This design was run with a modified .lib file in place of the original IHP SG13G2 PDK's. Gate delays, capacitances and power were changed (see the excerpt below), so these are not the results of the original IHP SG13G2. The PDK's .lef, .gds and wire RC files are unchanged.

File: config.mk
export PLATFORM = ihp-sg13g2
export DESIGN_NAME = reaction_round_ctrl
export DESIGN_NICKNAME = d
export VERILOG_FILES = /design/src/rtl/reaction_round_ctrl.sv
export SDC_FILE = /design/constraint.sdc
export NUM_CORES = 1
export LEC_CHECK = 0
export BUFFER_PORTS_ARGS = -buffer_cell sg13g2_buf_1
export CORE_ASPECT_RATIO = 1.5
export CORE_UTILIZATION = 50
export DETAILED_ROUTE_END_ITERATION = 6
export LIB_FILES = /design/modified/sg13g2_stdcell_typ_1p20V_25C.lib
export PLACE_DENSITY = 0.73
export SYNTH_ARGS = -nofsm -noshare
export SYNTH_HDL_FRONTEND = slang
export SYNTH_SLANG_ARGS = --single-unit
export TNS_END_PERCENT = 50
File: constraint.sdc
create_clock -name iClk -period 1 [get_ports iClk]
set_clock_uncertainty 0.05 [all_clocks]
set_input_delay 0.2 -clock iClk [delete_from_list [all_inputs] [get_ports iClk]]
set_output_delay 0.2 -clock iClk [all_outputs]
set_load 0.05 [all_outputs]
File: src/rtl/reaction_round_ctrl.sv
// Reaction-time game round controller: blank pause, one-hot button request,
// timed response window, error hold-off and per-game hit/best-time bookkeeping.
module reaction_round_ctrl #(
  parameter  int N_BTN      = 3,
  parameter  int TW         = 16,
  parameter  int BLANK_MS   = 2000,
  parameter  int TIMEOUT_MS = 5000,
  parameter  int HOLD_MS    = 1000,
  parameter  int ROUNDS     = 4,
  localparam int RW         = $clog2(ROUNDS + 1)
) (
  input  logic             iClk,
  input  logic             iRst,
  input  logic             iMsTick,
  input  logic             iStart,
  input  logic [N_BTN-1:0] iButtons,
  input  logic [N_BTN-1:0] iButtonReq,
  output logic             oNewButtonReq,
  output logic             oBlank,
  output logic             oShowResult,
  output logic [1:0]       oError,
  output logic [TW-1:0]    oRespTime,
  output logic [TW-1:0]    oBestTime,
  output logic [RW-1:0]    oHits,
  output logic [RW-1:0]    oRound,
  output logic             oDone,
  output logic [2:0]       oState
);

  typedef enum logic [2:0] {
    IDLE    = 3'd0,
    BLANK   = 3'd1,
    REQUEST = 3'd2,
    WAIT    = 3'd3,
    RESULT  = 3'd4,
    ERROR   = 3'd5,
    SUMMARY = 3'd6
  } stateT;

  localparam logic [TW-1:0] BLANK_T   = TW'(BLANK_MS);
  localparam logic [TW-1:0] TIMEOUT_T = TW'(TIMEOUT_MS);
  localparam logic [TW-1:0] HOLD_T    = TW'(HOLD_MS);
  localparam logic [RW-1:0] ROUNDS_T  = RW'(ROUNDS);

  stateT         state;
  logic [TW-1:0] timer;
  logic [TW-1:0] respTime;
  logic [TW-1:0] bestTime;
  logic [RW-1:0] hits;
  logic [RW-1:0] round;
  logic [RW-1:0] roundNext;
  logic [1:0]    errCode;

  assign roundNext = round + 1'b1;

  // Every transition clears the timer; the later assignment overrides the tick increment.
  always_ff @(posedge iClk) begin
    if (iRst) begin
      state    <= IDLE;
      timer    <= '0;
      respTime <= '0;
      bestTime <= '1;
      hits     <= '0;
      round    <= '0;
      errCode  <= 2'd0;
    end else begin
      if (iMsTick && (timer != '1)) timer <= timer + 1'b1;
      case (state)
        IDLE, SUMMARY: begin
          if (iStart) begin
            round    <= '0;
            hits     <= '0;
            bestTime <= '1;
            state    <= BLANK;
            timer    <= '0;
          end
        end
        BLANK: begin
          if (iButtons != '0) begin
            errCode <= 2'd3;
            state   <= ERROR;
            timer   <= '0;
          end else if (timer >= BLANK_T) begin
            state <= REQUEST;
            timer <= '0;
          end
        end
        REQUEST: begin
          state <= WAIT;
          timer <= '0;
        end
        // Timeout outranks a correct press; any non-exact press is a wrong button.
        WAIT: begin
          if (timer >= TIMEOUT_T) begin
            errCode <= 2'd2;
            state   <= ERROR;
            timer   <= '0;
          end else if (iButtons == iButtonReq) begin
            respTime <= timer;
            hits     <= hits + 1'b1;
            if (timer < bestTime) bestTime <= timer;
            state    <= RESULT;
            timer    <= '0;
          end else if (iButtons != '0) begin
            errCode <= 2'd1;
            state   <= ERROR;
            timer   <= '0;
          end
        end
        RESULT: begin
          if (iButtons == '0) begin
            round <= roundNext;
            state <= (roundNext == ROUNDS_T) ? SUMMARY : BLANK;
            timer <= '0;
          end
        end
        ERROR: begin
          if ((iButtons == '0) && (timer >= HOLD_T)) begin
            round <= roundNext;
            state <= (roundNext == ROUNDS_T) ? SUMMARY : BLANK;
            timer <= '0;
          end
        end
        default: begin
          state <= IDLE;
          timer <= '0;
        end
      endcase
    end
  end

  assign oNewButtonReq = (state == REQUEST);
  assign oBlank        = (state == IDLE) || (state == BLANK) || (state == REQUEST);
  assign oShowResult   = (state == RESULT) || (state == ERROR) || (state == SUMMARY);
  assign oError        = (state == ERROR) ? errCode : 2'd0;
  assign oRespTime     = (state == SUMMARY) ? bestTime : respTime;
  assign oBestTime     = bestTime;
  assign oHits         = hits;
  assign oRound        = round;
  assign oDone         = (state == SUMMARY);
  assign oState        = state;

endmodule

File: ihp-sg13g2_excerpts/config.mk
# Some lines of ihp-sg13g2/config.mk
# A value set with ?= is a default, which the design's own settings replace.
export DONT_USE_CELLS += \
sg13g2_lgcp_1 \
sg13g2_sighold \
sg13g2_slgcp_1 \
sg13g2_dfrbp_2
export MIN_ROUTING_LAYER    ?= Metal2
export MAX_ROUTING_LAYER    ?= Metal5
File: ihp-sg13g2_excerpts/tech.lef
# Some lines of ihp-sg13g2/lef/sg13g2_tech.lef
LAYER Metal2
  TYPE ROUTING ;
  DIRECTION VERTICAL ;
  PITCH 0.48 ;
  WIDTH 0.20 ;
END Metal2
LAYER Metal3
  TYPE ROUTING ;
  DIRECTION HORIZONTAL ;
  PITCH 0.42 ;
  WIDTH 0.20 ;
END Metal3
LAYER Metal4
  TYPE ROUTING ;
  DIRECTION VERTICAL ;
  PITCH 0.48 ;
  WIDTH 0.20 ;
END Metal4
LAYER Metal5
  TYPE ROUTING ;
  DIRECTION HORIZONTAL ;
  PITCH 0.42 ;
  WIDTH 0.20 ;
END Metal5
# Some lines of ihp-sg13g2/lef/sg13g2_stdcell.lef
SITE CoreSite
  CLASS CORE ;
  SIZE 0.48 BY 3.78 ;
END CoreSite
File: ihp-sg13g2_excerpts/setRC.tcl
# Some lines of ihp-sg13g2/setRC.tcl
# Resistance in kohm and capacitance in pF, per um of wire. Final timing uses extracted values instead.
set_layer_rc -layer Metal2 -resistance 2.53519E-03 -capacitance 1.69121E-04
set_layer_rc -layer Metal3 -resistance 1.54329E-03 -capacitance 1.82832E-04
set_layer_rc -layer Metal4 -resistance 6.31424E-04 -capacitance 1.66454E-04
set_layer_rc -layer Metal5 -resistance 6.84051E-04 -capacitance 8.57431E-05
set_wire_rc -signal -resistance 2.07259E-03 -capacitance 1.73072E-04
set_wire_rc -clock -resistance 2.48603E-03 -capacitance 1.44812E-04
File: ihp-sg13g2_excerpts/modified/cells.lib
/* modified .lib (not the original values) */
/* An excerpt, not the whole library; the values are the modified ones that the flow read. It holds,
   for a selection of cell families, the type with the most total area after synthesis (run 1). It
   also covers part of the worst setup path after layout (run 1). Delay tables are given for some
   arcs of that path, cut to the rows and columns near its slews and loads. Of an arc's conditions,
   only those that set its delay on the path are kept. Further tables are examples, with their first
   few index points only. Everything else is left out. */
/* /design/modified/sg13g2_stdcell_typ_1p20V_25C.lib (modified) */
library (sg13g2_stdcell_typ_1p20V_25C) {
  delay_model : table_lookup;
  capacitive_load_unit (1,pf);
  leakage_power_unit : "1pW";
  time_unit : "1ns";
  voltage_unit : "1V";
  nom_voltage : 1.2;
  power_lut_template (POWER_7x7ds1) {
    variable_1 : input_transition_time;
    variable_2 : total_output_net_capacitance;
  }
  lu_table_template (TIMING_DELAY_7x7ds1) {
    variable_1 : input_net_transition;
    variable_2 : total_output_net_capacitance;
  }
  power_lut_template (passive_POWER_7x1ds1) {
    variable_1 : input_transition_time;
  }
  cell (sg13g2_a21oi_1) {
    area : 9.072;
    cell_leakage_power : 70.9757;
    pin (Y) {
      direction : "output";
      function : "!((A1*A2)+B1)";
      max_capacitance : 0.3;
      internal_power () {
        related_pin : "B1";
        rise_power (POWER_7x7ds1) {
          index_1 ("0.0186, 0.0966");
          index_2 ("0.001, 0.0234");
          values ( \
            "0.0024914, 0.00298849", \
            "0.00242536, 0.00271201" \
          );
        }
      }
    }
    pin (A1) {
      direction : "input";
      capacitance : 0.00220016;
    }
    pin (A2) {
      direction : "input";
      capacitance : 0.00222613;
    }
    pin (B1) {
      direction : "input";
      capacitance : 0.00210115;
    }
  }
  cell (sg13g2_a22oi_1) {
    area : 10.8486;
    pin (Y) {
      direction : "output";
      function : "!((A1*A2)+(B1*B2))";
      max_capacitance : 0.3;
      timing () {
        related_pin : "A1";
        timing_sense : negative_unate;
        timing_type : combinational;
        when : "(A2 * B1)";
        cell_rise (TIMING_DELAY_7x7ds1) {
          index_1 ("0.0186, 0.0966");
          index_2 ("0.001, 0.0234");
          values ( \
            "0.045964, 0.157717", \
            "0.0697238, 0.186028" \
          );
        }
      }
    }
    pin (A1) {
      direction : "input";
      capacitance : 0.00226564;
    }
    pin (A2) {
      direction : "input";
      capacitance : 0.00225985;
    }
    pin (B1) {
      direction : "input";
      capacitance : 0.00221765;
    }
    pin (B2) {
      direction : "input";
      capacitance : 0.00220123;
    }
  }
  cell (sg13g2_and2_1) {
    area : 9.072;
    cell_leakage_power : 75.6855;
    pin (X) {
      direction : "output";
      function : "(A*B)";
      max_capacitance : 0.3;
      timing () {
        related_pin : "A";
        timing_sense : positive_unate;
        timing_type : combinational;
        cell_rise (TIMING_DELAY_7x7ds1) {
          index_1 ("0.0186, 0.0966, 0.174");
          index_2 ("0.001, 0.0234");
          values ( \
            "0.0417674, 0.0851017", \
            "0.0620469, 0.105994", \
            "0.0753549, 0.119823" \
          );
        }
      }
    }
    pin (A) {
      direction : "input";
      capacitance : 0.0022883;
    }
    pin (B) {
      direction : "input";
      capacitance : 0.00228251;
    }
  }
  cell (sg13g2_buf_2) {
    area : 9.072;
    pin (X) {
      direction : "output";
      function : "A";
      max_capacitance : 0.6;
      timing () {
        related_pin : "A";
        timing_sense : positive_unate;
        timing_type : combinational;
        cell_rise (TIMING_DELAY_7x7ds1) {
          index_1 ("0.0966, 0.174, 0.3294");
          index_2 ("0.001, 0.0468, 0.078");
          values ( \
            "0.0589103, 0.103775, 0.131317", \
            "0.0741718, 0.11997, 0.147554", \
            "0.096259, 0.144722, 0.171856" \
          );
        }
      }
    }
    pin (A) {
      direction : "input";
      capacitance : 0.00209541;
    }
  }
  cell (sg13g2_buf_4) {
    area : 14.5152;
    cell_leakage_power : 219.28;
    pin (X) {
      direction : "output";
      function : "A";
      max_capacitance : 1.2;
    }
    pin (A) {
      direction : "input";
      capacitance : 0.00296172;
    }
  }
  cell (sg13g2_dfrbpq_1) {
    area : 48.9888;
    cell_leakage_power : 209.312;
    pin (Q) {
      direction : "output";
      function : "IQ";
      max_capacitance : 0.3;
    }
    pin (CLK) {
      direction : "input";
      capacitance : 0.00276968;
      internal_power () {
        rise_power (passive_POWER_7x1ds1) {
          index_1 ("0.0186, 0.0966, 0.174");
          values ( \
            "0.0106049, 0.0102341, 0.0102594" \
          );
        }
      }
    }
    pin (D) {
      direction : "input";
      capacitance : 0.00141962;
    }
    pin (RESET_B) {
      direction : "input";
      capacitance : 0.00508666;
    }
    ff (IQ,IQN) {
      clear : "RESET_B'";
      clocked_on : "CLK";
      next_state : "D";
    }
  }
  cell (sg13g2_dfrbpq_2) {
    area : 50.8032;
    pin (Q) {
      direction : "output";
      function : "IQ";
      max_capacitance : 0.6;
      timing () {
        related_pin : "CLK";
        timing_sense : non_unate;
        timing_type : rising_edge;
        cell_fall (TIMING_DELAY_7x7ds1) {
          index_1 ("0.0186, 0.0966");
          index_2 ("0.001, 0.0468");
          values ( \
            "0.148448, 0.20396", \
            "0.181892, 0.23734" \
          );
        }
      }
    }
    pin (CLK) {
      direction : "input";
      capacitance : 0.00277906;
    }
    pin (D) {
      direction : "input";
      capacitance : 0.00142328;
    }
    pin (RESET_B) {
      direction : "input";
      capacitance : 0.00513072;
    }
    ff (IQ,IQN) {
      clear : "RESET_B'";
      clocked_on : "CLK";
      next_state : "D";
    }
  }
  cell (sg13g2_inv_1) {
    area : 5.4432;
    cell_leakage_power : 25.2013;
    pin (Y) {
      direction : "output";
      function : "!(A)";
      max_capacitance : 0.3;
      timing () {
        related_pin : "A";
        timing_sense : negative_unate;
        timing_type : combinational;
        cell_rise (TIMING_DELAY_7x7ds1) {
          index_1 ("0.0186, 0.0966");
          index_2 ("0.001, 0.0234");
          values ( \
            "0.0166574, 0.0687665", \
            "0.0322651, 0.103177" \
          );
        }
      }
    }
    pin (A) {
      direction : "input";
      capacitance : 0.00235131;
    }
  }
  cell (sg13g2_mux2_1) {
    area : 18.144;
    cell_leakage_power : 98.5356;
    pin (X) {
      direction : "output";
      function : "(!S*A0)+(S*A1)";
      max_capacitance : 0.3;
      timing () {
        related_pin : "A0";
        timing_sense : positive_unate;
        timing_type : combinational;
        cell_rise (TIMING_DELAY_7x7ds1) {
          index_1 ("0.0186, 0.0966, 0.174");
          index_2 ("0.001, 0.0234, 0.039");
          values ( \
            "0.0699862, 0.132546, 0.171869", \
            "0.101446, 0.1643, 0.203709", \
            "0.122854, 0.1865, 0.226035" \
          );
        }
      }
    }
    pin (A0) {
      direction : "input";
      capacitance : 0.00294738;
    }
    pin (A1) {
      direction : "input";
      capacitance : 0.00305769;
    }
    pin (S) {
      direction : "input";
      capacitance : 0.00535333;
    }
  }
  cell (sg13g2_nand2_1) {
    area : 7.2576;
    cell_leakage_power : 64.184;
    pin (Y) {
      direction : "output";
      function : "!(A*B)";
      max_capacitance : 0.3;
      internal_power () {
        related_pin : "B";
        rise_power (POWER_7x7ds1) {
          index_1 ("0.0186, 0.0966");
          index_2 ("0.001, 0.0234, 0.039");
          values ( \
            "0.00218669, 0.00235208, 0.00232441", \
            "0.00201568, 0.00219948, 0.00220531" \
          );
        }
      }
    }
    pin (A) {
      direction : "input";
      capacitance : 0.00259734;
    }
    pin (B) {
      direction : "input";
      capacitance : 0.00268031;
    }
  }
  cell (sg13g2_nand3_1) {
    area : 9.072;
    pin (Y) {
      direction : "output";
      function : "!(A*B*C)";
      max_capacitance : 0.3;
      timing () {
        related_pin : "A";
        timing_sense : negative_unate;
        timing_type : combinational;
        cell_fall (TIMING_DELAY_7x7ds1) {
          index_1 ("0.0186, 0.0966, 0.174");
          index_2 ("0.001, 0.0234, 0.039");
          values ( \
            "0.0263578, 0.108146, 0.163984", \
            "0.0416524, 0.130249, 0.186404", \
            "0.0513799, 0.151397, 0.208664" \
          );
        }
      }
    }
    pin (A) {
      direction : "input";
      capacitance : 0.00259179;
    }
    pin (B) {
      direction : "input";
      capacitance : 0.00270854;
    }
    pin (C) {
      direction : "input";
      capacitance : 0.00268125;
    }
  }
  cell (sg13g2_nor2_1) {
    area : 7.2576;
    cell_leakage_power : 45.6079;
    pin (Y) {
      direction : "output";
      function : "!(A+B)";
      max_capacitance : 0.3;
    }
    pin (A) {
      direction : "input";
      capacitance : 0.00325353;
    }
    pin (B) {
      direction : "input";
      capacitance : 0.00312339;
    }
  }
  cell (sg13g2_nor2b_1) {
    area : 9.072;
    pin (Y) {
      direction : "output";
      function : "!(A+!B_N)";
      max_capacitance : 0.3;
      timing () {
        related_pin : "B_N";
        timing_sense : positive_unate;
        timing_type : combinational;
        cell_fall (TIMING_DELAY_7x7ds1) {
          index_1 ("0.0186, 0.0966");
          index_2 ("0.001, 0.0234");
          values ( \
            "0.0542144, 0.103885", \
            "0.0849379, 0.135695" \
          );
        }
      }
    }
    pin (A) {
      direction : "input";
      capacitance : 0.00312812;
    }
    pin (B_N) {
      direction : "input";
      capacitance : 0.00242455;
    }
  }
  cell (sg13g2_o21ai_1) {
    area : 9.072;
    cell_leakage_power : 64.5864;
    pin (Y) {
      direction : "output";
      function : "!((A1+A2)*B1)";
      max_capacitance : 0.3;
      timing () {
        related_pin : "A1";
        timing_sense : negative_unate;
        timing_type : combinational;
        cell_fall (TIMING_DELAY_7x7ds1) {
          index_1 ("0.0186, 0.0966, 0.174");
          index_2 ("0.001, 0.0234");
          values ( \
            "0.0329033, 0.100383", \
            "0.0519807, 0.125354", \
            "0.0638191, 0.146472" \
          );
        }
      }
    }
    pin (A1) {
      direction : "input";
      capacitance : 0.00357384;
    }
    pin (A2) {
      direction : "input";
      capacitance : 0.00354104;
    }
    pin (B1) {
      direction : "input";
      capacitance : 0.00340221;
    }
  }
  cell (sg13g2_or3_1) {
    area : 12.7008;
    cell_leakage_power : 65.8384;
    pin (X) {
      direction : "output";
      function : "(A+B+C)";
      max_capacitance : 0.3;
    }
    pin (A) {
      direction : "input";
      capacitance : 0.00223104;
    }
    pin (B) {
      direction : "input";
      capacitance : 0.00217376;
    }
    pin (C) {
      direction : "input";
      capacitance : 0.00206665;
    }
  }
  cell (sg13g2_or4_1) {
    area : 14.5152;
    pin (X) {
      direction : "output";
      function : "(A+B+C+D)";
      max_capacitance : 0.3;
      timing () {
        related_pin : "C";
        timing_sense : positive_unate;
        timing_type : combinational;
        cell_rise (TIMING_DELAY_7x7ds1) {
          index_1 ("0.0966, 0.174, 0.3294");
          index_2 ("0.001, 0.0234, 0.039");
          values ( \
            "0.0554953, 0.0920695, 0.115661", \
            "0.0696346, 0.106897, 0.130453", \
            "0.0899883, 0.128821, 0.1524" \
          );
        }
      }
    }
    pin (A) {
      direction : "input";
      capacitance : 0.00222555;
    }
    pin (B) {
      direction : "input";
      capacitance : 0.00214755;
    }
    pin (C) {
      direction : "input";
      capacitance : 0.00211938;
    }
    pin (D) {
      direction : "input";
      capacitance : 0.00204877;
    }
  }
  cell (sg13g2_tiehi) {
    area : 7.2576;
    cell_leakage_power : 32.517;
    pin (L_HI) {
      direction : "output";
      function : "1";
    }
  }
  cell (sg13g2_xnor2_1) {
    area : 14.5152;
    cell_leakage_power : 89.5928;
    pin (Y) {
      direction : "output";
      function : "!(A^B)";
      max_capacitance : 0.3;
      timing () {
        related_pin : "A";
        timing_sense : non_unate;
        timing_type : combinational;
        cell_rise (TIMING_DELAY_7x7ds1) {
          index_1 ("0.0186, 0.0966, 0.174");
          index_2 ("0.001, 0.0234, 0.039");
          values ( \
            "0.0353575, 0.12117, 0.179626", \
            "0.0532596, 0.142079, 0.200771", \
            "0.0643807, 0.160139, 0.219338" \
          );
        }
      }
    }
    pin (A) {
      direction : "input";
      capacitance : 0.00489096;
    }
    pin (B) {
      direction : "input";
      capacitance : 0.00442683;
    }
  }
}
# results with the modified .lib
Word level (Yosys, flattened, before mapping)
Cells that the tools add are included.
{"block": "op_classes", "add_sub_neg": 3, "magnitude_cmp": 4, "n_eq_ne": 20, "mux": 39, "bitwise": 1, "reduce_logical": 19}
{"operator": "two-way mux 16 bit", "count": 14}
{"operator": "case mux 16 bit (5 select lines)", "count": 1}
{"operator": "two-way mux 3 bit", "count": 14}
{"operator": "case mux 16 bit (2 select lines)", "count": 1}
{"operator": "case mux 3 bit (6 select lines)", "count": 1}
{"operator": "adder 16 x 1 -> 16 bit (second input constant)", "count": 1}
{"operator": "greater-or-equal comparator 16 x 10 -> 1 bit (second input constant)", "count": 1}
{"operator": "greater-or-equal comparator 16 x 11 -> 1 bit (second input constant)", "count": 1}
{"operator": "greater-or-equal comparator 16 x 13 -> 1 bit (second input constant)", "count": 1}
{"operator": "less-than comparator 16 bit", "count": 1}
{"operator": "!= test 16 bit (second input constant)", "count": 1}
{"operator": "!= test 2 bit (second input constant)", "count": 7}
{"operator": "equality test 3 bit (second input constant)", "count": 4}
{"operator": "AND reduction 4 bit", "count": 3}
{"operator": "two-way mux 2 bit", "count": 5}
{"operator": "AND reduction 5 bit", "count": 2}
{"operator": "!= test 3 bit (second input constant)", "count": 3}
{"operator": "case mux 3 bit (3 select lines)", "count": 1}
{"operator": "adder 3 x 1 -> 3 bit (second input constant)", "count": 2}
{"operator": "equality test 3 x 2 -> 1 bit (second input constant)", "count": 2}
{"operator": "zero test 3 bit", "count": 2}
{"operator": "case mux 3 bit (2 select lines)", "count": 1}
{"operator": "nonzero test 3 bit", "count": 2}
{"operator": "logical OR 1 bit", "count": 4}
{"operator": "9 further kinds", "count": 11}
{"block": "totals", "register_bits": 59, "inputBits": 10, "output_inout_bits": 47, "wordCells": 93}

Depth between registers and ports, before layout
Gate-level depths: netlist (run 1).
{"block": "depth", "ltp_word": 7, "ltp_mapped": 10, "mapped_depth_nobuf": 7}

Least setup slack after synthesis (run 1)
Ideal clock, no wire load.
{"block": "synth_path", "path_kind": "register to output", "from": "register state[1], in the netlist oState[1]", "to": "output oRespTime[10]", "arrival_time_ns": 1.001, "t_required_ns": 0.750, "setup_slack_ns": -0.251, "path_stages_with_launch": 7, "path_buffers": 3, "path_cell_list": "dfrbpq_1 > buf_4 > buf_1 > nor2b_1 > nand2_1 > buf_1 > o21ai_1"}
{"block": "synth_between", "elab_chain_len": 2}
{"element": "start, declared", "line": "45", "text": "stateT state;"}
{"element": "start signal, assigned", "line": "113", "text": "state <= (roundNext == ROUNDS_T) ? SUMMARY : BLANK;"}
{"element": "start signal, assigned", "line": "120", "text": "state <= (roundNext == ROUNDS_T) ? SUMMARY : BLANK;"}
{"element": "equality test 3 bit", "line": "136", "text": "assign oRespTime = (state == SUMMARY) ? bestTime : respTime;"}
{"element": "two-way mux 16 bit", "line": "136"}
{"element": "end, declared", "line": "22", "text": "output logic [TW-1:0] oRespTime,"}
No other way between the ends.

Final worst setup path (run 1)
{"block": "layout_path", "from": "register timer[8]", "to": "register bestTime[7], in the netlist oBestTime[7]"}
{"block": "layout_between", "elab_chain_len": 3, "elab_cells_between_ends": 5, "classes_between": "order compare: 2; eq/ne: 2; reduce/logical: 1"}
{"element": "start, declared", "line": "46", "text": "logic [TW-1:0] timer;"}
{"element": "start signal, assigned", "line": "67", "text": "if (iMsTick && (timer != '1)) timer <= timer + 1'b1;"}
{"element": "less-than comparator 16 bit / greater-or-equal comparator 16 x 13 -> 1 bit (equally long branches)", "line": "101, 94"}
{"element": "!= test 2 bit (no source line)"}
{"element": "AND reduction 5 bit (no source line) (*)"}
{"element": "end signal, assigned", "line": "101", "text": "if (timer < bestTime) bestTime <= timer;"}
{"element": "end, declared", "line": "48", "text": "logic [TW-1:0] bestTime;"}
Mark *: on every way between the ends. The rest lies on a longest branch, timed or not.
A chain may end at the register's enable or synchronous reset.

Cells and area after synthesis (run 1), for the excerpt's cell types
{"cell_type": "dfrbpq_1", "count": 59, "total_area_um2": 2890.3}
{"cell_type": "nand2_1", "count": 46, "total_area_um2": 333.8}
{"cell_type": "a21oi_1", "count": 34, "total_area_um2": 308.4}
{"cell_type": "nor2_1", "count": 35, "total_area_um2": 254.0}
{"cell_type": "o21ai_1", "count": 28, "total_area_um2": 254.0}
{"cell_type": "mux2_1", "count": 12, "total_area_um2": 217.7}
{"cell_type": "xnor2_1", "count": 13, "total_area_um2": 188.7}
{"cell_type": "a22oi_1", "count": 16, "total_area_um2": 173.6}
{"cell_type": "nand3_1", "count": 14, "total_area_um2": 127.0}
{"cell_type": "inv_1", "count": 22, "total_area_um2": 119.8}
{"cell_type": "buf_4", "count": 8, "total_area_um2": 116.1}
{"cell_type": "buf_2", "count": 12, "total_area_um2": 108.9}
{"cell_type": "and2_1", "count": 11, "total_area_um2": 99.8}
{"cell_type": "nor2b_1", "count": 9, "total_area_um2": 81.6}
{"cell_type": "or3_1", "count": 5, "total_area_um2": 63.5}
{"cell_type": "or4_1", "count": 2, "total_area_um2": 29.0}
{"cell_type": "tiehi", "count": 1, "total_area_um2": 7.3}
{"cell_type": "other types (19)", "count": 115, "total_area_um2": 1259.2}
{"cell_type": "all cells", "count": 442, "total_area_um2": 6632.8}

Slew, load and delay along the final worst setup path (run 1)
Loads are pin plus wire capacitance. Wire resistance can move a delay away from a plain table lookup.
{"block": "layout_launch", "path_kind": "register to register", "launch_clock_arrival_ns": 0.1819}
{"cell_type": "dfrbpq_2", "arc": "CLK to Q", "edges": "rise to fall", "input_wire_delay_ns": 0.0000, "input_slew_ns": 0.0171, "load_pF": 0.0113, "arc_delay_ns": 0.1603, "t_out_ns": 0.3422}
{"cell_type": "nor2b_1", "arc": "B_N to Y", "edges": "fall to fall", "input_wire_delay_ns": 0.0001, "input_slew_ns": 0.0275, "load_pF": 0.0026, "arc_delay_ns": 0.0614, "t_out_ns": 0.4036}
{"cell_type": "a221oi_1", "arc": "B2 to Y", "edges": "fall to rise", "input_wire_delay_ns": 0.0000, "input_slew_ns": 0.0209, "load_pF": 0.0047, "arc_delay_ns": 0.1201, "t_out_ns": 0.5237}
{"cell_type": "buf_2", "arc": "A to X", "edges": "rise to rise", "input_wire_delay_ns": 0.0000, "input_slew_ns": 0.1072, "load_pF": 0.0151, "arc_delay_ns": 0.0748, "t_out_ns": 0.5986}
{"cell_type": "buf_1", "arc": "A to X", "edges": "rise to rise", "input_wire_delay_ns": 0.0003, "input_slew_ns": 0.0277, "load_pF": 0.0048, "arc_delay_ns": 0.0407, "t_out_ns": 0.6395}
{"cell_type": "o21ai_1", "arc": "A1 to Y", "edges": "rise to fall", "input_wire_delay_ns": 0.0000, "input_slew_ns": 0.0183, "load_pF": 0.0035, "arc_delay_ns": 0.0405, "t_out_ns": 0.6800}
{"cell_type": "a221oi_1", "arc": "C1 to Y", "edges": "fall to rise", "input_wire_delay_ns": 0.0000, "input_slew_ns": 0.0291, "load_pF": 0.0067, "arc_delay_ns": 0.0912, "t_out_ns": 0.7713}
{"cell_type": "or4_1", "arc": "C to X", "edges": "rise to rise", "input_wire_delay_ns": 0.0001, "input_slew_ns": 0.1268, "load_pF": 0.0095, "arc_delay_ns": 0.0750, "t_out_ns": 0.8464}
{"cell_type": "nand3_1", "arc": "A to Y", "edges": "rise to fall", "input_wire_delay_ns": 0.0000, "input_slew_ns": 0.0278, "load_pF": 0.0080, "arc_delay_ns": 0.0539, "t_out_ns": 0.9004}
{"cell_type": "buf_2", "arc": "A to X", "edges": "fall to fall", "input_wire_delay_ns": 0.0001, "input_slew_ns": 0.0524, "load_pF": 0.0111, "arc_delay_ns": 0.0570, "t_out_ns": 0.9574}
{"cell_type": "buf_2", "arc": "A to X", "edges": "fall to fall", "input_wire_delay_ns": 0.0002, "input_slew_ns": 0.0191, "load_pF": 0.0141, "arc_delay_ns": 0.0496, "t_out_ns": 1.0072}
{"cell_type": "a22oi_1", "arc": "A1 to Y", "edges": "fall to rise", "input_wire_delay_ns": 0.0002, "input_slew_ns": 0.0212, "load_pF": 0.0069, "arc_delay_ns": 0.0760, "t_out_ns": 1.0834}
{"block": "layout_path_end", "arrival_time_ns": 1.0835, "t_required_ns": 1.0164, "setup_slack_ns": -0.0671}

# results with the modified .lib
==> results_dict.tcl, run 1 <==
set metrics [dict create \
    outcome "finished with violations" \
    violations "max-fanout violations, negative setup slack" \
    cts_tree "done" \
    grt.busiest_layer "Metal2" \
    use_metal2_pct 24.3 \
    tns_ps -996 \
    synthFlopType "dfrbpq_1" \
    avgSynthCellArea_sq_um 15.0 \
    synth_cells 442 \
    drive_gt1_share_pct 23.7 \
    final_max_slew_viol_count 0 \
    postPlaceCellArea_sq_mm 0.00783 \
    synth_top_area_cell "dfrbpq_1" \
    grt_util_metal3_pct 12.4 \
    multi_input_area_sq_mm 0.00334 \
    ys_seq_area_share_pct 43.6 \
    syn_to_final_growth_pct 40.2 \
    grt_usage_pct 8.95 \
    root_buffer "buf_4" \
    metal3_length_um 5660 \
    grt_pass1_vias 3616 \
    taps 0 \
    slowest_stage "dfrbpq_2" \
    yosysWarnings 1 \
    dr.pass1.iters 4 \
    fin_crit_sh_pct 107 \
    cp.arrival_ps 1080 \
    ir_drop_v 0.0116 \
    leakagePower_uw 0.157 \
    grt_setup_unrepaired "yes" \
    htree_num_levels 4 \
    fin_ws_ps -67.1 \
    initial_utilization_pct 52.1 \
    cp-start-kind "register" \
    wl_metal4_um 793 \
    critical_path.cell_chain "nor2b_1, a221oi_1, buf_2, buf_1, o21ai_1, a221oi_1, or4_1, nand3_1, buf_2, buf_2, a22oi_1" \
    synthTopCellsByArea "dfrbpq_1 (44%), nand2_1 (5.0%), a21oi_1 (4.7%)" \
    grt-ovfl-total 0 \
    via_per_inst 5.65 \
    die_x_um 129 \
    critPathCaptureType "register" \
    worstPathMaxFanout 4 \
    numCtsBuffers 17 \
    wl_um 15100 \
    portBuffers 56 \
    p_per_area_mw_per_mm2 757 \
    cts_sinks 59 \
    crit_type "reg -> reg" \
    slew_headroom_pct 93.3 \
    hold_viol 0 \
    synth_cell_types 36 \
    vias 3862 \
    place_hpwl_um 11100 \
    ioPinCount 57 \
    seq_area_sq_mm 0.00292 \
    synth-seq-cells 59 \
    place.gp.congestion 0.521 \
    grt_max_degree 17 \
    nNetsFinal 682 \
    antenna_found_initial 0 \
    post-route-cell-area_sq_mm 0.00930 \
    synth_area_sq_mm 0.00663 \
    cp_top_family "compound AO/OA/AOI/OAI gates" \
    finalSetupViolCount 38 \
    routedWlPerCell_um 22.0 \
    antenna_left 0 \
    maxCapViolations 0 \
    rows 36 \
    antenna-diode-count 0 \
    max_stage_delay_ps 160 \
    drv_fanout 1 \
    clock_latency_ps 180 \
    critPathBufInv 4 \
    dieArea_sq_mm 0.0227 \
    grt_pass1_wl_um 22700 \
    final_cells 684 \
    clk_pin_slew_worst_paths_ps 20 \
    worst_slew_pin_slew_ps 169 \
    die_h_um 176 \
    fillers 606 \
    dr.first_iter.drc_count 295 \
    core_sq_mm 0.0127 \
    hp-class "in -> reg" \
    worstPathRequired_ps 1020 \
    clock.fmax_ghz 0.937 \
    grt_use_metal4_pct 0.241 \
    hold_buffers 0 \
    drc 0 \
    fin_util_pct 73.0 \
    wirelength_metal2_um 8630 \
    yosysTopAreaCellShare_pct 43.6 \
    place_inst 614 \
    critPathMostFrequentCell "buf_2" \
    period_minus_slack_ps 1070 \
    clockBufferDepth 2 \
]
[registers in the layout (all words and copies together) (netlist names)]
name	flops
oRound	3
timer	16
oHits	3
oState	3
errCode	2
respTime	16
oBestTime	16
[cell families after synthesis]
group / after synthesis / share of synthesized area, %
AND/OR/NAND/NOR: 203 / 27.6
multiplexers: 12 / 3.28
AO/OA/AOI/OAI: 90 / 13.6
XOR/XNOR: 14 / 3.06
buffers and inverters: 63 / 8.81
other: 1 / 0.109
flip-flops: 59 / 43.6
[final timing paths]
path                                   start            to  slack, ps  depth (start not counted)
worst min-delay path                 iMsTick      timer[1]        160                          4
worst max register to register      timer[8]  oBestTime[7]        -70                         11
worst min register to register  respTime[13]  respTime[13]        170                          1
worst max-delay path                timer[8]  oBestTime[7]        -70                         11
[metrics by stage]
| stage | setup WS [ps] | hold slack, ps | power, uW |
|---|---|---|---|
| 2_1_floorplan | -94.7 | 158 | 3990 |
| 3_3_place_gp | -49.9 | 165 | 4200 |
| 3_5_place_dp | -77.8 | 166 | 4220 |
| 4_1_cts | -51.7 | 153 | 6700 |
| 5_1_grt | -118 | 146 | 7290 |
| 6_report | -67.1 | 162 | 7040 |
[layer usage]
| metal | vias to the layer above | part of all wire, % |
|---|---|---|
| Metal5 | - | 0 |
| Metal2 | 1740 | 57 |
| Metal1 | 1973 | - |
| Metal3 | 149 | 38 |
| Metal4 | 0 | 5.3 |
[worst register-to-register path: stages (launching register included)]
cell	delay (ps)
dfrbpq_2	160
nor2b_1	60
a221oi_1	120
buf_2	70
buf_1	40
o21ai_1	40
a221oi_1	90
or4_1	80
nand3_1	50
buf_2	60
buf_2	50
a22oi_1	80
[where the power goes]
part | switching, uW | internal (uW) | total, uW
registers | 41.8 | 3110 | 3150
clock network | 691 | 1710 | 2400
logic | 828 | 659 | 1490
total | 1560 | 5470 | 7040
[Yosys cell counts, types with 2 or more instances]
| cell | number |
|---|---|
| buf_2 | 12 |
| nand2_2 | 2 |
| nor2_1 | 35 |
| buf_1 | 15 |
| a221oi_1 | 6 |
| or4_1 | 2 |
| and2_1 | 11 |
| buf_8 | 3 |
| mux2_1 | 12 |
| nand2b_1 | 19 |
| xnor2_1 | 13 |
| nand3_1 | 14 |
| nor3_2 | 5 |
| nand2_1 | 46 |
| or2_1 | 6 |
| a22oi_1 | 16 |
| and3_1 | 2 |
| and4_1 | 4 |
| a21oi_1 | 34 |
| buf_4 | 8 |
| or3_1 | 5 |
| a21o_1 | 6 |
| dfrbpq_1 | 59 |
| nand4_1 | 9 |
| nand3b_1 | 2 |
| inv_2 | 2 |
| inv_1 | 22 |
| nor2b_1 | 9 |
| nor3_1 | 25 |
| o21ai_1 | 28 |
| nor2_2 | 5 |
[cell usage in the layout, fill, tap and decap left out, types with 2 or more instances in the layout]
| cell type | count |
|---|---|
| tiehi | 59 |
| nor2b_1 | 6 |
| nand2_1 | 44 |
| dfrbpq_2 | 17 |
| nand2b_1 | 18 |
| nand4_1 | 9 |
| and2_1 | 11 |
| dfrbpq_1 | 42 |
| inv_1 | 21 |
| nand2_2 | 4 |
| nand3b_1 | 2 |
| or3_1 | 5 |
| a21oi_2 | 10 |
| nor2_1 | 24 |
| buf_2 | 30 |
| nor2b_2 | 4 |
| a221oi_1 | 6 |
| a21o_1 | 6 |
| nand3_1 | 14 |
| buf_1 | 139 |
| buf_8 | 38 |
| xnor2_1 | 13 |
| or4_1 | 2 |
| a22oi_1 | 16 |
| nor2_2 | 16 |
| and4_1 | 4 |
| nor3_2 | 10 |
| nor3_1 | 20 |
| a21oi_1 | 24 |
| mux2_2 | 11 |
| buf_16 | 2 |
| inv_2 | 2 |
| o21ai_1 | 28 |
| buf_4 | 14 |
| or2_1 | 6 |
[cell type report]
| type | instances | share of cell area [%] |
|---|---|---|
| sequential | 59 | 31.4 |
| multi-input combinational | 319 | 35.9 |
| timing repair buffer | 192 | 20.9 |
| clock buffer | 31 | 5.70 |
| inverter | 24 | 1.50 |
| tie | 59 | 4.61 |
[repair_timing]
action | in CTS | in global routing
endpoints found under the setup margin | 38 | 77
setup buffers | 12 | 29
pin swaps | 11 | 44
resized for setup | 52 | 62
(Power assumes the default switching activity.)
==> run 2, diff against run 1 <==
--- a/config.mk
+++ b/config.mk
@@ -5,7 +5,7 @@
 export SDC_FILE = /design/constraint.sdc
 export NUM_CORES = 1
 export LEC_CHECK = 0
-export BUFFER_PORTS_ARGS = -buffer_cell sg13g2_buf_1
+export BUFFER_PORTS_ARGS = -buffer_cell sg13g2_buf_4
 export CORE_ASPECT_RATIO = 1.5
 export CORE_UTILIZATION = 50
 export DETAILED_ROUTE_END_ITERATION = 6
# results with the modified .lib
==> run 2 against run 1 <==
- the flow still finishes with violations (max-fanout violations, negative setup slack)
- wire length is 3.6% lower
- clock power hardly changed
- total power is 1.9% lower
- die area is the same
- clock-buffer cell count stayed put
- cell count down 1.5%
- register-to-register slack better by 60 ps
- worst hold slack lost 76 ps
- largest cell class unchanged
==> results_dict.tcl, run 2 (synthesized netlist as in run 1, its figures left out) <==
set metrics [dict create \
    outcome "finished with violations" \
    violations "max-fanout violations, negative setup slack" \
    clockPowerShare_pct 34.7 \
    dieArea_sq_mm 0.0227 \
    cts_tree "done" \
    fillers 595 \
    root_buffer "buf_4" \
    cp-start-kind "register" \
    post-route-cell-area_sq_mm 0.00943 \
    portBuffers 56 \
    grt_usage_pct 8.84 \
    clock.fmax_ghz 0.956 \
    period_minus_slack_ps 1050 \
    grt_pass1_wl_um 22500 \
    final_max_slew_viol_count 0 \
    slowest_stage "dfrbpq_2" \
    routedWlPerCell_um 21.6 \
    p_per_area_mw_per_mm2 732 \
    syn_to_final_growth_pct 42.2 \
    dr.first_iter.drc_count 324 \
    max_stage_delay_ps 160 \
    fin_ws_ps -46.0 \
    nNetsFinal 672 \
    ir_drop_v 0.00794 \
    drv_fanout 1 \
    core_sq_mm 0.0127 \
    htree_num_levels 4 \
    hp-class "in -> reg" \
    place_hpwl_um 11100 \
    hold_viol 0 \
    worst_slew_pin_slew_ps 159 \
    finalSetupViolCount 20 \
    die_h_um 176 \
    vias 3708 \
    taps 0 \
    drive_gt1_share_pct 29.7 \
    rows 36 \
    fin_crit_sh_pct 105 \
    grt_setup_unrepaired "yes" \
    critPathCaptureType "output port" \
    power_switching_uw 1500 \
    whs_ps 85.8 \
    clk_pin_slew_worst_paths_ps 20 \
    initial_utilization_pct 52.1 \
    drc 0 \
    cts_sinks 59 \
    grt_pass1_vias 3586 \
    switching_share_pct 21.7 \
    clockBufferDepth 2 \
    ioPinCount 57 \
    worstPathRequired_ps 750 \
    cp.arrival_ps 800 \
    antenna-diode-count 0 \
    metal3_length_um 5430 \
    fin_util_pct 74.0 \
    maxCapViolations 0 \
    numCtsBuffers 17 \
    mostFrequentLayoutCell "buf_1" \
    antenna_found_initial 0 \
    wl_um 14500 \
    p_int_uw 5400 \
    postPlaceCellArea_sq_mm 0.00830 \
    slew_headroom_pct 93.6 \
    die_x_um 129 \
    pre_cts_ws_ps -67.7 \
    place.gp.congestion 0.523 \
    grt-ovfl-total 0 \
    hold_buffers 0 \
    wirelength_metal2_um 8440 \
    clock_latency_ps 180 \
    worstPathMaxFanout 3 \
    critical_path.cell_chain "nor2b_2, nand2_2, buf_2, mux2_2, buf_4" \
    final_cell_mix "buf_1 (99), tiehi (59), buf_4 (53)" \
    combinationalPowerShare_pct 19.4 \
    dr.pass1.iters 5 \
    antenna_left 0 \
    wl_metal4_um 615 \
    via_per_inst 5.50 \
    crit_type "reg -> out" \
    leakagePower_uw 0.158 \
    seqPwrFrac_pct 45.9 \
    grt_max_degree 17 \
]
[run 2: cell count changes in the layout (fill, tap and decap cells not counted), moves of 2 or more]
cell      previous run  this run
nand2_1             44        42
buf_8               38        36
buf_4               14        53
a21oi_2             10        21
buf_1              139        99
buf_16               2         0
buf_2               30        25
nand2_2              4         6
dfrbpq_1            42        45
inv_2                2         4
a21oi_1             24        13
dfrbpq_2            17        14
[run 2: path summary, 6_finish.rpt]
check                                   from           end  slack (ps)  cells past startpoint
worst max-delay path               oState[1]  oRespTime[9]         -50                      5
worst min-delay path                    iRst     oState[2]          90                      2
worst max register to register      timer[3]      timer[2]         -10                     10
worst min register to register  respTime[15]  respTime[15]         170                      1
[run 2: power groups by stage]
stage / sequential [uW] / combinational [uW] / clock (uW)
2_1_floorplan: 3210 / 785 / 0
3_3_place_gp: 3180 / 1140 / 0
3_5_place_dp: 3180 / 1150 / 0
4_1_cts: 3170 / 1180 / 2430
5_1_grt: 3180 / 1460 / 2550
6_report: 3170 / 1340 / 2390
[run 2: area by class of cell]
class	instances	area, sq um	share of cell area, %
repair buffers	182	2030	21.6
inverters	24	138	1.46
flip-flops and latches	59	2920	30.9
clock buffers	31	530	5.62
multi-input cells	319	3390	35.9
tie cells	59	428	4.54
[run 2: per-stage QoR]
stage          power (uW)  setup TNS (ps)  instances
6_report             6900            -599        674
2_1_floorplan        3990            -477        500
5_1_grt              7180           -3510        674
3_3_place_gp         4310           -5.01        627
3_5_place_dp         4330            -923        627
4_1_cts              6770            -629        661
[run 2: repair_timing]
action	4_1_cts	5_1_grt
gates resized for setup	33	60
gates cloned	0	0
setup buffers	3	13
pin swaps	8	24
endpoints found under the setup margin	43	78
[run 2: metal layers]
layer	up-vias	part of all wire, %	GRT usage (%)
Metal1	1948	-	-
Metal2	1632	58	24.1
Metal3	124	37	12.4
Metal4	4	4.2	0
Metal5	-	0.30	0
[run 2: critical path, delay by kind of cell (launching register included)]
family | cells | cell delay (ps)
flip-flops | 1 | 160
multiplexers | 1 | 120
AND/OR/NAND/NOR | 2 | 180
buffers and inverters | 2 | 140
==> run 3, diff against run 2 <==
--- a/config.mk
+++ b/config.mk
@@ -7,10 +7,11 @@
 export LEC_CHECK = 0
 export BUFFER_PORTS_ARGS = -buffer_cell sg13g2_buf_4
 export CORE_ASPECT_RATIO = 1.5
+export CORE_MARGIN = 17
 export CORE_UTILIZATION = 50
 export DETAILED_ROUTE_END_ITERATION = 6
 export LIB_FILES = /design/modified/sg13g2_stdcell_typ_1p20V_25C.lib
-export PLACE_DENSITY = 0.73
+export PLACE_DENSITY = 0.7
 export SYNTH_ARGS = -nofsm -noshare
 export SYNTH_HDL_FRONTEND = slang
 export SYNTH_SLANG_ARGS = --single-unit
==> constraint.sdc (replaced) <==
create_clock -name iClk -period 1.1 [get_ports iClk]
set_clock_uncertainty 0.05 [all_clocks]
set_input_delay 0.22 -clock iClk [delete_from_list [all_inputs] [get_ports iClk]]
set_output_delay 0.22 -clock iClk [all_outputs]
set_load 0.05 [all_outputs]
# results with the modified .lib
==> run 3 against run 2 <==
- the run ends with max-fanout violations unresolved
- sequential share of layout area rose by 1.8 points
- cell count fell by 3.6%
- worst hold slack improved by 23 ps
- critical path depth rose by 5
- utilization fell by 4.4 points
- total power fell by 11%
- critical endpoint is now oState[0]
- register-to-register slack improved by 40 ps
- non-clock buffer count fell by 25
- global-route usage rose by 0.13 points
- sequential cell count did not move
==> results_dict.tcl, run 3 (synthesized netlist as in run 1, its figures left out) <==
set metrics [dict create \
    grt_pass1_vias 3581 \
    antenna-diode-count 0 \
    syn_to_final_growth_pct 33.7 \
    cp.arrival_ps 1100 \
    wl_um 14100 \
    cp_top_family "compound AO/OA/AOI/OAI gates" \
    dr.pass1.iters 4 \
    place_inst 596 \
    via_per_inst 5.59 \
    power_uw 6160 \
    antenna_found_initial 0 \
    seq_area_sq_mm 0.00290 \
    worstPathMaxFanout 6 \
    worst_slew_pin_slew_ps 204 \
    cts_tree "done" \
    die_h_um 175 \
    fillers 647 \
    portBuffers 56 \
    final_cell_mix "buf_1 (89), buf_4 (65), tiehi (59)" \
    final_max_slew_viol_count 0 \
    drc 0 \
    grt-ovfl-total 0 \
    routedWlPerCell_um 21.7 \
    vias 3636 \
    fin_crit_sh_pct 97.6 \
    tns_ps 0 \
    grt_pass1_wl_um 22600 \
    dr.first_iter.drc_count 222 \
    multi_input_area_sq_mm 0.00322 \
    clockBufferDepth 2 \
    crit_type "reg -> reg" \
    cp-start-kind "register" \
    grt_usage_pct 8.97 \
    critPathCaptureType "register" \
    post-route-cell-area_sq_mm 0.00887 \
    hold_viol 0 \
    cts_sinks 59 \
    taps 0 \
    place.gp.congestion 0.507 \
    hp-class "in -> reg" \
    worstPathRequired_ps 1120 \
    pre_cts_ws_ps -32.4 \
    rows 36 \
    grt_setup_unrepaired "yes" \
    ioPinCount 57 \
    initial_utilization_pct 52.1 \
    leakagePower_uw 0.166 \
    maxCapViolations 0 \
    clock.fmax_ghz 0.931 \
    drive_gt1_share_pct 22.0 \
    slowest_stage "dfrbpq_2" \
    critPathBufInv 3 \
    period_minus_slack_ps 1070 \
    ir_drop_v 0.00878 \
    fin_ws_ps 26.1 \
    violations "max-fanout violations" \
    dieArea_sq_mm 0.0224 \
    die_x_um 128 \
    drv_fanout 1 \
    nNetsFinal 647 \
    htree_num_levels 4 \
    clock_latency_ps 180 \
    finalSetupViolCount 0 \
    place_hpwl_um 11200 \
    slew_headroom_pct 91.9 \
    max_stage_delay_ps 160 \
    clk_pin_slew_worst_paths_ps 20 \
    mostFrequentLayoutCell "buf_1" \
    critical_path.cell_chain "or4_1, a221oi_1, buf_2, nand4_1, and2_1, o21ai_1, buf_2, buf_1, o21ai_1, a21oi_1" \
    p_per_area_mw_per_mm2 695 \
    hold_buffers 0 \
    postPlaceCellArea_sq_mm 0.00804 \
    grt_max_degree 17 \
    final_cells 650 \
    numCtsBuffers 17 \
    antenna_left 0 \
    core_sq_mm 0.0127 \
    outcome "finished with violations" \
    root_buffer "buf_4" \
]
-- run 3: changes by cell type in the layout (fill, tap and decap cells not counted), moves of 2 or more --
cell / before / now
a21oi_1: 13 / 34
a21oi_2: 21 / 0
buf_8: 36 / 19
buf_4: 53 / 65
buf_1: 99 / 89
buf_2: 25 / 16
dfrbpq_1: 45 / 53
dfrbpq_2: 14 / 6
nor2_1: 25 / 33
nor2_2: 15 / 7
nand2_1: 42 / 44
nand2_2: 6 / 4
-- run 3: per-stage QoR --
step	utilization (%)	hold WS [ps]
floorplan	-	158
global placement	63.1	165
detailed placement	63.1	167
CTS	67.7	100
global route	69.6	95.2
finish	69.6	109
-- run 3: layout make-up --
cell class                      count  share of cell area (%)
Multi-Input combinational cell    319                    36.3
Sequential cell                    59                    32.7
Timing Repair Buffer              157                    18.6
Clock buffer                       32                    6.05
Tie cell                           59                    4.83
Inverter                           24                    1.53
-- run 3: power by group --
| part | switching, uW | internal, uW |
|---|---|---|
| registers | 30.3 | 2820 |
| clock network | 627 | 1570 |
| logic | 674 | 451 |
-- run 3: what timing repair did --
item,CTS,global route
endpoints found under the hold margin,0,0
resized for setup,6,27
endpoints found under the setup margin,37,53
pin swaps,1,14
setup buffers,3,19
-- run 3: per-layer routing --
| metal | vias up | routed length [um] | GRT usage, % |
|---|---|---|---|
| Metal5 | - | 6 | 0 |
| Metal4 | 2 | 517 | 0.0202 |
| Metal3 | 96 | 5400 | 12.3 |
| Metal2 | 1639 | 8190 | 24.8 |
| Metal1 | 1899 | - | - |
-- run 3: path summary, 6_finish.rpt --
kind,start,endpoint,slack (ps),depth (start not counted)
worst max-delay path,timer[5],oState[0],30,10
worst min-delay path,iRst,oState[1],110,2
worst max register to register,timer[5],oState[0],30,10
worst min register to register,respTime[14],respTime[14],170,1
